$ cat src/rtl/riscv_32im_pkg.sv
// riscv_32im_pkg: shared owner type and outstanding-depth default for the memory arbiter
package riscv_32im_pkg;
  typedef enum logic {OWN_IFU = 1'b0, OWN_LSU = 1'b1} T_MEM_OWNER;
  localparam int MAX_OUTSTANDING_DEFAULT = 2;
endpackage

$ cat src/rtl/mem_owner_fifo.sv
// mem_owner_fifo: in-order {owner, kill} queue with broadcast kill of IFU entries
module mem_owner_fifo
  import riscv_32im_pkg::*;
#(
  parameter int DEPTH = MAX_OUTSTANDING_DEFAULT
) (
  input  logic       clk_i,
  input  logic       rst_ni,
  input  logic       push_i,
  input  T_MEM_OWNER owner_i,
  input  logic       kill_i,
  input  logic       pop_i,
  output logic       empty_o,
  output logic       full_o,
  output T_MEM_OWNER owner_o,
  output logic       kill_o
);
  localparam int PW = DEPTH > 1 ? $clog2(DEPTH) : 1;
  localparam int CW = $clog2(DEPTH + 1);
  T_MEM_OWNER       r_owner [DEPTH];
  logic [DEPTH-1:0] r_kill;
  logic [PW-1:0]    r_rd, r_wr;
  logic [CW-1:0]    r_count;
  logic             w_push, w_pop;
  function automatic logic [PW-1:0] nxt(input logic [PW-1:0] p);
    return (p == PW'(DEPTH - 1)) ? '0 : p + 1'b1;
  endfunction
  always_comb begin
    empty_o = r_count == '0;
    full_o  = r_count == CW'(DEPTH);
    w_push  = push_i && !full_o;
    w_pop   = pop_i && !empty_o;
    owner_o = r_owner[r_rd];
    // a flush in the same cycle as the pop still kills that response
    kill_o  = r_kill[r_rd] || (kill_i && r_owner[r_rd] == OWN_IFU);
  end
  always_ff @(posedge clk_i) begin
    if (!rst_ni) begin
      r_rd    <= '0;
      r_wr    <= '0;
      r_count <= '0;
      r_kill  <= '0;
    end else begin
      for (int k = 0; k < DEPTH; k++)
        if (kill_i && r_owner[k] == OWN_IFU) r_kill[k] <= 1'b1;
      if (w_push) begin
        r_owner[r_wr] <= owner_i;
        r_kill[r_wr]  <= kill_i && owner_i == OWN_IFU;
        r_wr          <= nxt(r_wr);
      end
      if (w_pop) r_rd <= nxt(r_rd);
      r_count <= r_count + CW'(w_push) - CW'(w_pop);
    end
  end
endmodule

$ cat src/rtl/mem_arbiter.sv
// mem_arbiter: round-robin IFU/LSU arbiter onto one memory port with in-order response routing
module mem_arbiter
  import riscv_32im_pkg::*;
#(
  parameter int MAX_OUTSTANDING = MAX_OUTSTANDING_DEFAULT
) (
  input  logic        clk_i,
  input  logic        rst_ni,
  input  logic        flush_i,
  input  logic        ifu_req_valid_i,
  output logic        ifu_req_ready_o,
  input  logic [31:0] ifu_req_addr_i,
  input  logic        lsu_req_valid_i,
  output logic        lsu_req_ready_o,
  input  logic [31:0] lsu_req_addr_i,
  input  logic        lsu_req_we_i,
  input  logic [31:0] lsu_req_wdata_i,
  input  logic [3:0]  lsu_req_be_i,
  output logic        mem_req_valid_o,
  input  logic        mem_req_ready_i,
  output logic [31:0] mem_req_addr_o,
  output logic        mem_req_we_o,
  output logic [31:0] mem_req_wdata_o,
  output logic [3:0]  mem_req_be_o,
  input  logic        mem_rsp_valid_i,
  input  logic [31:0] mem_rsp_rdata_i,
  output logic        ifu_rsp_valid_o,
  output logic [31:0] ifu_rsp_rdata_o,
  output logic        lsu_rsp_valid_o,
  output logic [31:0] lsu_rsp_rdata_o
);
  T_MEM_OWNER r_last_grant, r_lock_owner, w_owner, w_rsp_owner;
  logic       r_locked, w_full, w_empty, w_rsp_kill, w_own_valid, w_xfer, w_pop;
  always_comb begin
    // a stalled request keeps its owner so mem_req_* stays stable until accepted
    w_owner = r_locked ? r_lock_owner
            : (ifu_req_valid_i && lsu_req_valid_i) ? ((r_last_grant == OWN_IFU) ? OWN_LSU : OWN_IFU)
            : lsu_req_valid_i ? OWN_LSU : OWN_IFU;
    w_own_valid     = (w_owner == OWN_LSU) ? lsu_req_valid_i : ifu_req_valid_i;
    mem_req_valid_o = rst_ni && !w_full && w_own_valid;
    ifu_req_ready_o = rst_ni && !w_full && mem_req_ready_i && w_owner == OWN_IFU;
    lsu_req_ready_o = rst_ni && !w_full && mem_req_ready_i && w_owner == OWN_LSU;
    mem_req_addr_o  = !rst_ni ? '0 : (w_owner == OWN_LSU) ? lsu_req_addr_i : ifu_req_addr_i;
    mem_req_we_o    = rst_ni && w_owner == OWN_LSU && lsu_req_we_i;
    mem_req_wdata_o = (rst_ni && w_owner == OWN_LSU) ? lsu_req_wdata_i : '0;
    mem_req_be_o    = !rst_ni ? '0 : (w_owner == OWN_LSU) ? lsu_req_be_i : 4'hF;
    w_xfer          = mem_req_valid_o && mem_req_ready_i;
    w_pop           = rst_ni && mem_rsp_valid_i && !w_empty;
    lsu_rsp_valid_o = w_pop && w_rsp_owner == OWN_LSU;
    ifu_rsp_valid_o = w_pop && w_rsp_owner == OWN_IFU && !w_rsp_kill;
    ifu_rsp_rdata_o = ifu_rsp_valid_o ? mem_rsp_rdata_i : '0;
    lsu_rsp_rdata_o = lsu_rsp_valid_o ? mem_rsp_rdata_i : '0;
  end
  always_ff @(posedge clk_i) begin
    if (!rst_ni) begin
      r_last_grant <= OWN_IFU;
      r_lock_owner <= OWN_IFU;
      r_locked     <= 1'b0;
    end else begin
      if (w_xfer) r_last_grant <= w_owner;
      r_locked     <= mem_req_valid_o && !mem_req_ready_i;
      r_lock_owner <= w_owner;
    end
  end
  mem_owner_fifo #(.DEPTH(MAX_OUTSTANDING)) u_fifo (
    .clk_i   (clk_i),
    .rst_ni  (rst_ni),
    .push_i  (w_xfer),
    .owner_i (w_owner),
    .kill_i  (flush_i),
    .pop_i   (w_pop),
    .empty_o (w_empty),
    .full_o  (w_full),
    .owner_o (w_rsp_owner),
    .kill_o  (w_rsp_kill)
  );
endmodule

$ cat config.mk
export PLATFORM = ihp-sg13g2
export DESIGN_NAME = mem_arbiter
export DESIGN_NICKNAME = d
export VERILOG_FILES = /design/src/rtl/riscv_32im_pkg.sv /design/src/rtl/mem_owner_fifo.sv /design/src/rtl/mem_arbiter.sv
export SDC_FILE = /design/constraint.sdc
export NUM_CORES = 1
export LEC_CHECK = 0
export BUFFER_PORTS_ARGS = -buffer_cell sg13g2_buf_2
export CELL_PAD_IN_SITES_DETAIL_PLACEMENT = 0
export CELL_PAD_IN_SITES_GLOBAL_PLACEMENT = 2
export CORE_ASPECT_RATIO = 1.5
export CORE_UTILIZATION = 15
export DETAILED_ROUTE_END_ITERATION = 10
export PLACE_DENSITY = 0.9
export SLEW_MARGIN = 0
export SYNTH_ARGS = -nofsm -noshare
export SYNTH_HDL_FRONTEND = slang
export SYNTH_HIERARCHICAL = 1
export SYNTH_SLANG_ARGS = --single-unit
export TNS_END_PERCENT = 30
$ cat constraint.sdc
create_clock -name clk_i -period 1.9 [get_ports clk_i]
set_input_delay 0.095 -clock clk_i [delete_from_list [all_inputs] [get_ports clk_i]]
set_output_delay 0.095 -clock clk_i [all_outputs]
set_load 0.01 [all_outputs]
== Word level (Yosys, flattened, before mapping) ==
Memories as Yosys holds them, arrays and structs flattened. A register that Yosys moved wholly into a read port is not among the register bits.
Index checks and enable logic that the tools add are counted.

* Logic and storage cells: 77
* Bits in registers: 9
* Memories: 1
* Bits in read-only memories: 0
* Memory bits (writable): 2
* Latch bits: 0

{| class="wikitable"
|+ Memory list
! name !! depth !! bits a word !! rd ports !! clocked after Yosys merged registers in !! wr ports !! RTL line !! RTL
|-
| u_fifo.r_owner || 2 || 1 || 3 || 1 || 1 || mem_owner_fifo.sv:20 || <nowiki>T_MEM_OWNER r_owner [DEPTH];</nowiki>
|}

* Shift operators: 0
* Add/sub/neg operators: 4
* Bitwise gates (word level): 4
* Div/mod/pow operators: 0
* Multiply operators: 0
* $lt $le $gt $ge: 3
* Mux-type cells: 29
* Reduce and logical (&&, ||, !) cells: 28
* Equality and inequality tests: 1

{| class="wikitable"
|+ Operators with widths
! kind !! count
|-
| 2-to-1 mux 32 bit || 5
|-
| logical AND 1 bit || 22
|-
| 2-to-1 mux 1 bit || 19
|-
| 2-to-1 mux 4 bit || 2
|-
| zero test 1 bit || 4
|-
| < comparator 1 x 2 -> 1 bit (second input constant) || 2
|-
| inverter 1 bit || 4
|-
| adder 1 bit (second input constant) || 2
|-
| adder 2 x 1 -> 2 bit || 1
|-
| bitwise mux 2 bit || 1
|-
| == test 2 bit (second input constant) || 1
|-
| zero test 2 bit || 1
|-
| 2-to-1 mux 2 bit || 1
|-
| subtractor 2 x 1 -> 2 bit || 1
|-
| demux 1 bit (select 1 bit) || 1
|-
| greater-or-equal comparator 1 bit (second input constant) || 1
|-
| logical OR 1 bit || 1
|}

== Longest topological paths before layout ==
Gate-level depths: netlist (run 1).

* Depth in word-level cells: 10
* Gate-level depth with buffers: 7
* Mapped depth without buffers: 7

== Hierarchy ==
The synthesis (run 1) kept the hierarchy.

{| class="wikitable"
|+ By module, submodules not included
! module !! sequential area each (um^2) !! cells each !! area each (um^2) !! instances
|-
| mem_arbiter || 147.0 || 250 || 2,356.9 || 1
|-
| mem_owner_fifo || 440.9 || 57 || 889.1 || 1
|}

== Worst setup path after synthesis (run 1) ==
Ideal clock, no wire load.

* Path type: reg2reg
* From: register u_fifo.r_count[0]
* To: memory u_fifo/r_owner[0] (netlist name)
* Setup slack: 0.478 ns
* Stages on the path, launching flop included: 8
* Required time: 1.782 ns
* Path buffers: 0
* Arrival time: 1.304 ns
* Cell sequence: dfrbpq_1 -> nand2b_2 -> inv_4 -> nand3b_1 -> nor3_1 -> nor2b_2 -> nand3_1 -> mux2_1

* Longest elaborated chain between the ends: 9

{| class="wikitable"
|+ RTL lines
! item !! RTL line !! RTL
|-
| from (decl) || mem_owner_fifo.sv:23 || <nowiki>logic [CW-1:0] r_count;</nowiki>
|-
| from (signal assigned) || mem_owner_fifo.sv:52 || <nowiki>r_count <= r_count + CW'(w_push) - CW'(w_pop);</nowiki>
|-
| == test 2 bit || mem_owner_fifo.sv:30 || <nowiki>full_o = r_count == CW'(DEPTH);</nowiki>
|-
| via w_full || mem_arbiter.sv:33 || <nowiki>logic r_locked, w_full, w_empty, w_rsp_kill, w_own_valid, w_xfer, w_pop;</nowiki>
|-
| zero test 1 bit || mem_arbiter.sv:40 || <nowiki>mem_req_valid_o = rst_ni && !w_full && w_own_valid;</nowiki>
|-
| logical AND 1 bit (2 in a row) || mem_arbiter.sv:40 ||
|-
| logical AND 1 bit || mem_arbiter.sv:47 || <nowiki>w_xfer = mem_req_valid_o && mem_req_ready_i;</nowiki>
|-
| via w_xfer || mem_arbiter.sv:33 ||
|-
| logical AND 1 bit || mem_owner_fifo.sv:31 || <nowiki>w_push = push_i && !full_o;</nowiki>
|-
| 2-to-1 mux 1 bit || mem_owner_fifo.sv:46 || <nowiki>if (w_push) begin</nowiki>
|-
| 2-to-1 mux 1 bit || mem_owner_fifo.sv:38 || <nowiki>if (!rst_ni) begin</nowiki>
|-
| 2-to-1 mux 1 bit (implied by the code) || mem_owner_fifo.sv:47 || <nowiki>r_owner[r_wr] <= owner_i;</nowiki>
|-
| to (decl) || mem_owner_fifo.sv:20 ||
|}

The timed path passes the listed nets, and every way through them passes these cells.

== Worst setup path in the final report (run 1) ==
* From: register u_fifo.r_count[0]
* To: output lsu_rsp_rdata_o[2]

* Longest elaborated chain between the ends: 5

{| class="wikitable"
|+ RTL lines
! item !! RTL line !! RTL
|-
| zero test 2 bit || mem_owner_fifo.sv:29 || <nowiki>empty_o = r_count == '0;</nowiki>
|-
| via w_empty || mem_arbiter.sv:33 ||
|-
| zero test 1 bit || mem_arbiter.sv:48 || <nowiki>w_pop = rst_ni && mem_rsp_valid_i && !w_empty;</nowiki>
|-
| logical AND 1 bit || mem_arbiter.sv:48 ||
|-
| via w_pop || mem_arbiter.sv:33 ||
|-
| logical AND 1 bit || mem_arbiter.sv:49 || <nowiki>lsu_rsp_valid_o = w_pop && w_rsp_owner == OWN_LSU;</nowiki>
|-
| 2-to-1 mux 32 bit || mem_arbiter.sv:52 || <nowiki>lsu_rsp_rdata_o = lsu_rsp_valid_o ? mem_rsp_rdata_i : '0;</nowiki>
|-
| to (decl) || mem_arbiter.sv:30 || <nowiki>output logic [31:0] lsu_rsp_rdata_o</nowiki>
|}

The timed path passes the listed nets, and every way through them passes these cells.

==> flow_summary.toml, run 1 <==
[clocking]
cts_max_level = 1
cts.hold.buffers_added = 0
cts_setup_buffers = 0
cts_buffers = 3
cts_max_path_buffers = 2
cts.sink_count = 12
clkTransAtPathRegs_ns = 0.03
cts_resized = 0
cts_tree = "built"
clk_latency_ns = 0.12
cts_root_buf = "buf_8"

[final_layout]
layout_commonest_cell = "buf_2"
fin_nets = 755
final_cell_mix = "buf_2, and2_1, nand2_1"
fin_area_um2 = 5890
syn_to_final_growth_pct = 81.4
layout-drive-gt1-share = 0.473
antenna_cells = 0
fillers = 1530

[die]
die_height_um = 215
ioPinCount = 278
dieArea_um2 = 33400
die_w_um = 155
core_um2 = 21200
nWellTaps = 0
row_count = 47
start_util = 0.153

[placed_design]
gp_congestion = 0.669
place_ws_ns = 0.365
numPortBuffers = 277
hpwl_um = 15000
place_area_um2 = 5820

[worst_setup_path]
worst-setup-path-type = "flop to output port"
crit_required_ns = 1.80
arrival_ns = 1.44
start_kind = "flop"
rr_startpoint = "u_fifo/r_count[0]$_SDFF_PN0_"
cp-end-kind = "output port"
reg2reg_to = "u_fifo/r_owner[0]$_DFFE_PP_"
reg2reg_setup_slack_ns = 0.36
crit_fanout = 8
reg2reg_depth = 7

[pwr]
p_total_uw = 930
p_comb_frac = 0.405
pwr-share-seq = 0.408
switchingPower_uw = 252
p_int_uw = 677
clockPowerShare = 0.187
switching_share = 0.271
power_density_nw_per_um2 = 158
peakVddDrop_mv = 1.03
p_leak_uw = 0.989

[drt]
top_layer = "Metal4"
wl_metal4_um = 261
wl_um = 16400
via_per_inst = 4.88
wire_per_inst_um = 26.7
vias = 2992
drc = 0
wl_metal3_um = 8320
final_antenna_net_count = 0
first_pass_iters = 4
drtIter0Drc = 131
metal2_length_um = 7790

[sta]
worstMarginPinSlew_ns = 0.376
fin_crit_ns = 1.54
setup_viol = 0
rsz0062_at_grt = "false"
slew_headroom = 0.850
fmax_mhz = 649
maxSlewViolCount = 0
hold_viol_final = 0
finClkSkew_ns = 0.000900
fanout_violations = 0
fin_setup_tns_ns = 0
post-route-period-util = 0.810
layout_setup_ws_ns = 0.360

[global_route]
grt_first_pass_wirelength_um = 22800
grt_pass1_vias = 2899
grt_use_total = 0.0615
grt-ovfl-total = 0
grt_max_degree = 9
grt_antenna_before_repair = 0

[synthesis]
ys_seq_area_frac = 0.181
ys_ff_latch = 12
synthCells = 307
syn_avg_cell_area_um2 = 10.6
ys_warn_count = 4
synth_area_um2 = 3250
yosys.cell_types.count = 28

[job]
cap_violations = 0

[hold_path]
whs_path_depth = 2
hold_path.startpoint = "mem_req_ready_i"
hold_path_end = "r_locked$_SDFF_PN0_"
holdCritPathClass = "primary input to flop"

[outcome]
status = "finished clean"
power by group through the flow:
stage / Sequential (uW) / Clock, uW / Combinational, uW
floorplan: 379 / 0 / 175
global placement: 382 / 0 / 370
detailed placement: 383 / 0 / 376
CTS: 380 / 178 / 378
global route: 382 / 187 / 413
finish: 380 / 174 / 376
cell type report:
type                            instances  area [um2]  area share
Timing Repair Buffer                  314        2790       0.473
Multi-Input combinational cell        258        2270       0.386
Sequential cell                        12         588      0.0998
Tie cell                               12        87.1      0.0148
Inverter                               14        83.5      0.0142
Clock buffer                            3        70.8      0.0120
Yosys cell counts:
master	number	area [um2]
nor2b_2	1	12.7
nor4_2	1	21.8
nand3_1	2	18.1
o21ai_1	12	109
inv_4	1	10.9
tiehi	2	14.5
and2_1	102	925
nand2b_2	1	14.5
a21oi_1	38	345
inv_1	12	65.3
a221oi_1	2	29.0
nand2_2	1	10.9
nand3b_1	1	12.7
nand2_1	69	501
dfrbpq_1	12	588
nor4_1	2	21.8
nor3_1	4	36.3
nor2_1	7	50.8
inv_2	1	7.26
buf_2	11	99.8
nand2b_1	4	36.3
buf_1	3	21.8
nor2_2	1	10.9
buf_8	7	165
mux2_1	2	36.3
nand4_1	2	21.8
nor2b_1	5	45.4
xor2_1	1	14.5
layer usage:
metal	GRT usage	up-vias
Metal1	-	1582
Metal2	0.142	1342
Metal3	0.108	68
Metal4	0	0
Metal5	0	-
through the flow:
stage                      util  cells  hold WS, ns
after floorplan               -    317        0.148
after global placement    0.274    610        0.226
after detailed placement  0.274    610        0.239
after CTS                 0.277    613        0.103
after global routing      0.277    613        0.118
final                     0.277    613        0.104
cells by family after synthesis:
| kind of cell | synth area share |
|---|---|
| and+or+nand+nor | 0.536 |
| AOI/OAI and AO/OA | 0.149 |
| buffers and inverters | 0.114 |
| DFF | 0.181 |
| muxes | 0.0112 |
| other | 0.00447 |
| xor gates and xnor gates | 0.00447 |
how the worst max path moves through the flow:
stage | start | end | slack (ns)
2_1_floorplan | u_fifo/r_count[0]$_SDFF_PN0_ | u_fifo/r_owner[0]$_DFFE_PP_ | 0.48
3_3_place_gp | u_fifo/r_count[0]$_SDFF_PN0_ | u_fifo/r_owner[0]$_DFFE_PP_ | 0.43
3_5_place_dp | u_fifo/r_count[0]$_SDFF_PN0_ | u_fifo/r_owner[0]$_DFFE_PP_ | 0.36
4_1_cts | u_fifo/r_count[0]$_SDFF_PN0_ | lsu_rsp_rdata_o[21] | 0.34
5_1_grt | u_fifo/r_count[0]$_SDFF_PN0_ | lsu_rsp_rdata_o[11] | 0.20
6_report | u_fifo/r_count[0]$_SDFF_PN0_ | lsu_rsp_rdata_o[2] | 0.36
registers in the layout (all words and copies together), names as in the netlist, named ones only:
name / count
u_fifo/r_rd: 1
u_fifo/r_wr: 1
u_fifo/r_owner: 2
r_locked: 1
r_last_grant: 1
u_fifo/r_kill: 2
r_lock_owner: 1
u_fifo/r_count: 2
critical path, stage by stage, from the launching register on:
cell and delay [ns]:
dfrbpq_1 0.23, nor2_1 0.10, nor2_1 0.23, and2_1 0.23, buf_1 0.15, buf_1 0.17
and2_1 0.12, buf_2 0.08
(Power assumes the default switching activity.)
==> run 2, diff against run 1 <==
--- a/config.mk
+++ b/config.mk
@@ -5,11 +5,12 @@
 export SDC_FILE = /design/constraint.sdc
 export NUM_CORES = 1
 export LEC_CHECK = 0
+export ABC_AREA = 1
 export BUFFER_PORTS_ARGS = -buffer_cell sg13g2_buf_2
 export CELL_PAD_IN_SITES_DETAIL_PLACEMENT = 0
 export CELL_PAD_IN_SITES_GLOBAL_PLACEMENT = 2
 export CORE_ASPECT_RATIO = 1.5
-export CORE_UTILIZATION = 15
+export CORE_UTILIZATION = 16
 export DETAILED_ROUTE_END_ITERATION = 10
 export PLACE_DENSITY = 0.9
 export SLEW_MARGIN = 0
==> constraint.sdc (replaced) <==
create_clock -name clk_i -period 1.47 [get_ports clk_i]
set_input_delay 0.0735 -clock clk_i [delete_from_list [all_inputs] [get_ports clk_i]]
set_output_delay 0.0735 -clock clk_i [all_outputs]
set_load 0.01 [all_outputs]
==> flow_summary.toml, run 2 <==
[worst_setup_path]
cp-end-kind = "flop"
worst-setup-path-type = "flop to flop"
arrival_ns = 1.38
cpPeakStageDelay_ns = 0.25
start_kind = "flop"
crit_fanout = 5
slowest_stage = "dfrbpq_1"
crit_chain = "inv_4, nand2_1, inv_1, nor3_1, nand3_1, inv_1, inv_1, a21oi_1, nand2_1, a21oi_1, nand2_1, nor2b_1"
crit_required_ns = 1.49
reg2reg_setup_slack_ns = 0.10

[sta]
fmax_mhz = 732
worstMarginPinSlew_ns = 0.191
hold_viol_final = 0
rsz0062_at_grt = "true"
setup_viol = 0
finClkSkew_ns = 0.00375
maxSlewViolCount = 0
fin_crit_ns = 1.37
slew_headroom = 0.924
post-route-period-util = 0.929
fin_hold_ws_ns = 0.137
fanout_violations = 0

[job]
cap_violations = 0

[final_layout]
final_cell_mix = "buf_2, inv_1, nor2_1"
fin_nets = 802
syn_to_final_growth_pct = 71.9
antenna_cells = 0
regArea_um2 = 588
layout_commonest_cell = "buf_2"
reg_top3 = "u_fifo/r_count x2, u_fifo/r_kill x2, u_fifo/r_owner x2"
layout-drive-gt1-share = 0.511
fin_area_um2 = 6140
multi_input_area_um2 = 2120
fillers = 1583

[synthesis]
synth_compound_area_frac = 0.213
synth.top_cells.by_area = "dfrbpq_1, nor2_1, inv_1, nor2b_2, a21oi_1"
ys_warn_count = 4
synth.top_cells.by_count = "inv_1, nor2_1, a21oi_1, o21ai_1, nor2b_2"
yosys.cell_types.count = 23
muxShareOfSynthArea = 0.00508
synth_area_um2 = 3570
yosysTopAreaCellShare = 0.164
synth_xor_area_frac = 0.00406
ys.flop_type = "dfrbpq_1"
ys_ff_latch = 12
yosys.area_share.simple = 0.370
synth_comb_area_leader = "simple AND/OR/NAND/NOR gates"
synthCells = 357
ys_seq_area_frac = 0.164
yosys.area.top_type = "dfrbpq_1"
syn_avg_cell_area_um2 = 10.0
yosysMostFrequentCell = "inv_1"

[placed_design]
hpwl_um = 13800
gp_congestion = 0.606
numPortBuffers = 277
place_area_um2 = 6070

[die]
start_util = 0.162
die_w_um = 157
ioPinCount = 278
core_um2 = 22000
nWellTaps = 0
dieArea_um2 = 34200
die_height_um = 218
row_count = 48

[global_route]
grt_pass1_vias = 3036
grt-ovfl-total = 0
grt_max_degree = 9
grt_use_total = 0.0546
grt_first_pass_wirelength_um = 21400
grt_antenna_before_repair = 0

[drt]
final_antenna_net_count = 0
wl_um = 15100
drtIter0Drc = 116
vias = 2957
wl_metal3_um = 8320
via_per_inst = 4.48
wire_per_inst_um = 22.9
wl_metal4_um = 138
drc = 0
first_pass_iters = 4
metal2_length_um = 6670

[clocking]
clk_latency_ns = 0.13
cts_max_level = 1
cts_max_path_buffers = 2
cts_tree = "built"
cts_buffers = 3
cts_root_buf = "buf_8"
cts.sink_count = 12
cts.hold.buffers_added = 0
clkTransAtPathRegs_ns = 0.03

[pwr]
power_density_nw_per_um2 = 205
p_leak_uw = 1.03
peakVddDrop_mv = 2.08

[hold_path]
holdCritPathClass = "primary input to flop"

[outcome]
status = "finished clean"
## run 2: cell types whose count changed after synthesis, moves of 5 or more
cell     before  now
and2_1      102    1
inv_1        12   82
nor2_1        7   68
nand2_1      69   18
nor2b_2       1   31
o21ai_1      12   41
nor2_2        1   10
buf_2        11    5
a21oi_1      38   43
## run 2: layout make-up
class / instances / area share
Timing Repair Buffer: 311 / 0.450
Multi-Input combinational cell: 233 / 0.344
Sequential cell: 12 / 0.0957
Inverter: 89 / 0.0839
Tie cell: 12 / 0.0142
Clock buffer: 3 / 0.0115
## run 2: repair_timing
| item | in CTS | in global routing |
|---|---|---|
| endpoints found under the setup margin | 0 | 25 |
| resized for setup | 0 | 2 |
| setup buffers | 0 | 0 |
## run 2: cell families (layout without fill, tap and decap cells)
| logic type | count (synthesis) | in the layout |
|---|---|---|
| buf+inv | 110 | 403 |
| flops | 12 | 12 |
| mux | 1 | 1 |
| other cells | 2 | 12 |
| xor+xnor | 1 | 1 |
| compound gates | 84 | 84 |
| simple gates | 147 | 147 |
## run 2: power breakdown
part	internal, uW	switching [uW]	total [uW]
sequential	481	13.8	495
clock	150	79.9	231
combinational	271	265	536
## run 2: stage by stage
| stage | util | worst slack (ns) | total power (uW) | instances | TNS, ns |
|---|---|---|---|---|---|
| floorplan | - | 0.275 | 779 | 367 | 0 |
| global placement | 0.275 | 0.161 | 1040 | 657 | 0 |
| detailed placement | 0.275 | 0.107 | 1040 | 657 | 0 |
| CTS | 0.279 | 0.0747 | 1270 | 660 | 0 |
| global route | 0.279 | -0.0347 | 1340 | 660 | -0.0347 |
| finish | 0.279 | 0.105 | 1260 | 660 | 0 |
## run 2: final timing paths
path,from,endpoint,cells after the start
worst max register to register,u_fifo/r_count[0]$_SDFF_PN0_,u_fifo/r_count[1]$_SDFF_PN0_,12
worst max-delay path,u_fifo/r_count[0]$_SDFF_PN0_,u_fifo/r_count[1]$_SDFF_PN0_,12
worst min-delay path,mem_req_ready_i,r_locked$_SDFF_PN0_,3
worst min register to register,u_fifo/r_owner[0]$_DFFE_PP_,u_fifo/r_owner[0]$_DFFE_PP_,2
## run 2: routing by layer
layer | part of all wire | track usage
Metal5 | 0 | 0
Metal4 | 0.0091 | 0
Metal3 | 0.55 | 0.106
Metal2 | 0.44 | 0.112
## run 2: critical path, delay by kind of cell (launching register included)
family	cells	cell delay (ns)
buffers and inverters	4	0.22
flip-flops	1	0.25
AND/OR/NAND/NOR	6	0.58
AO/OA/AOI/OAI	2	0.22
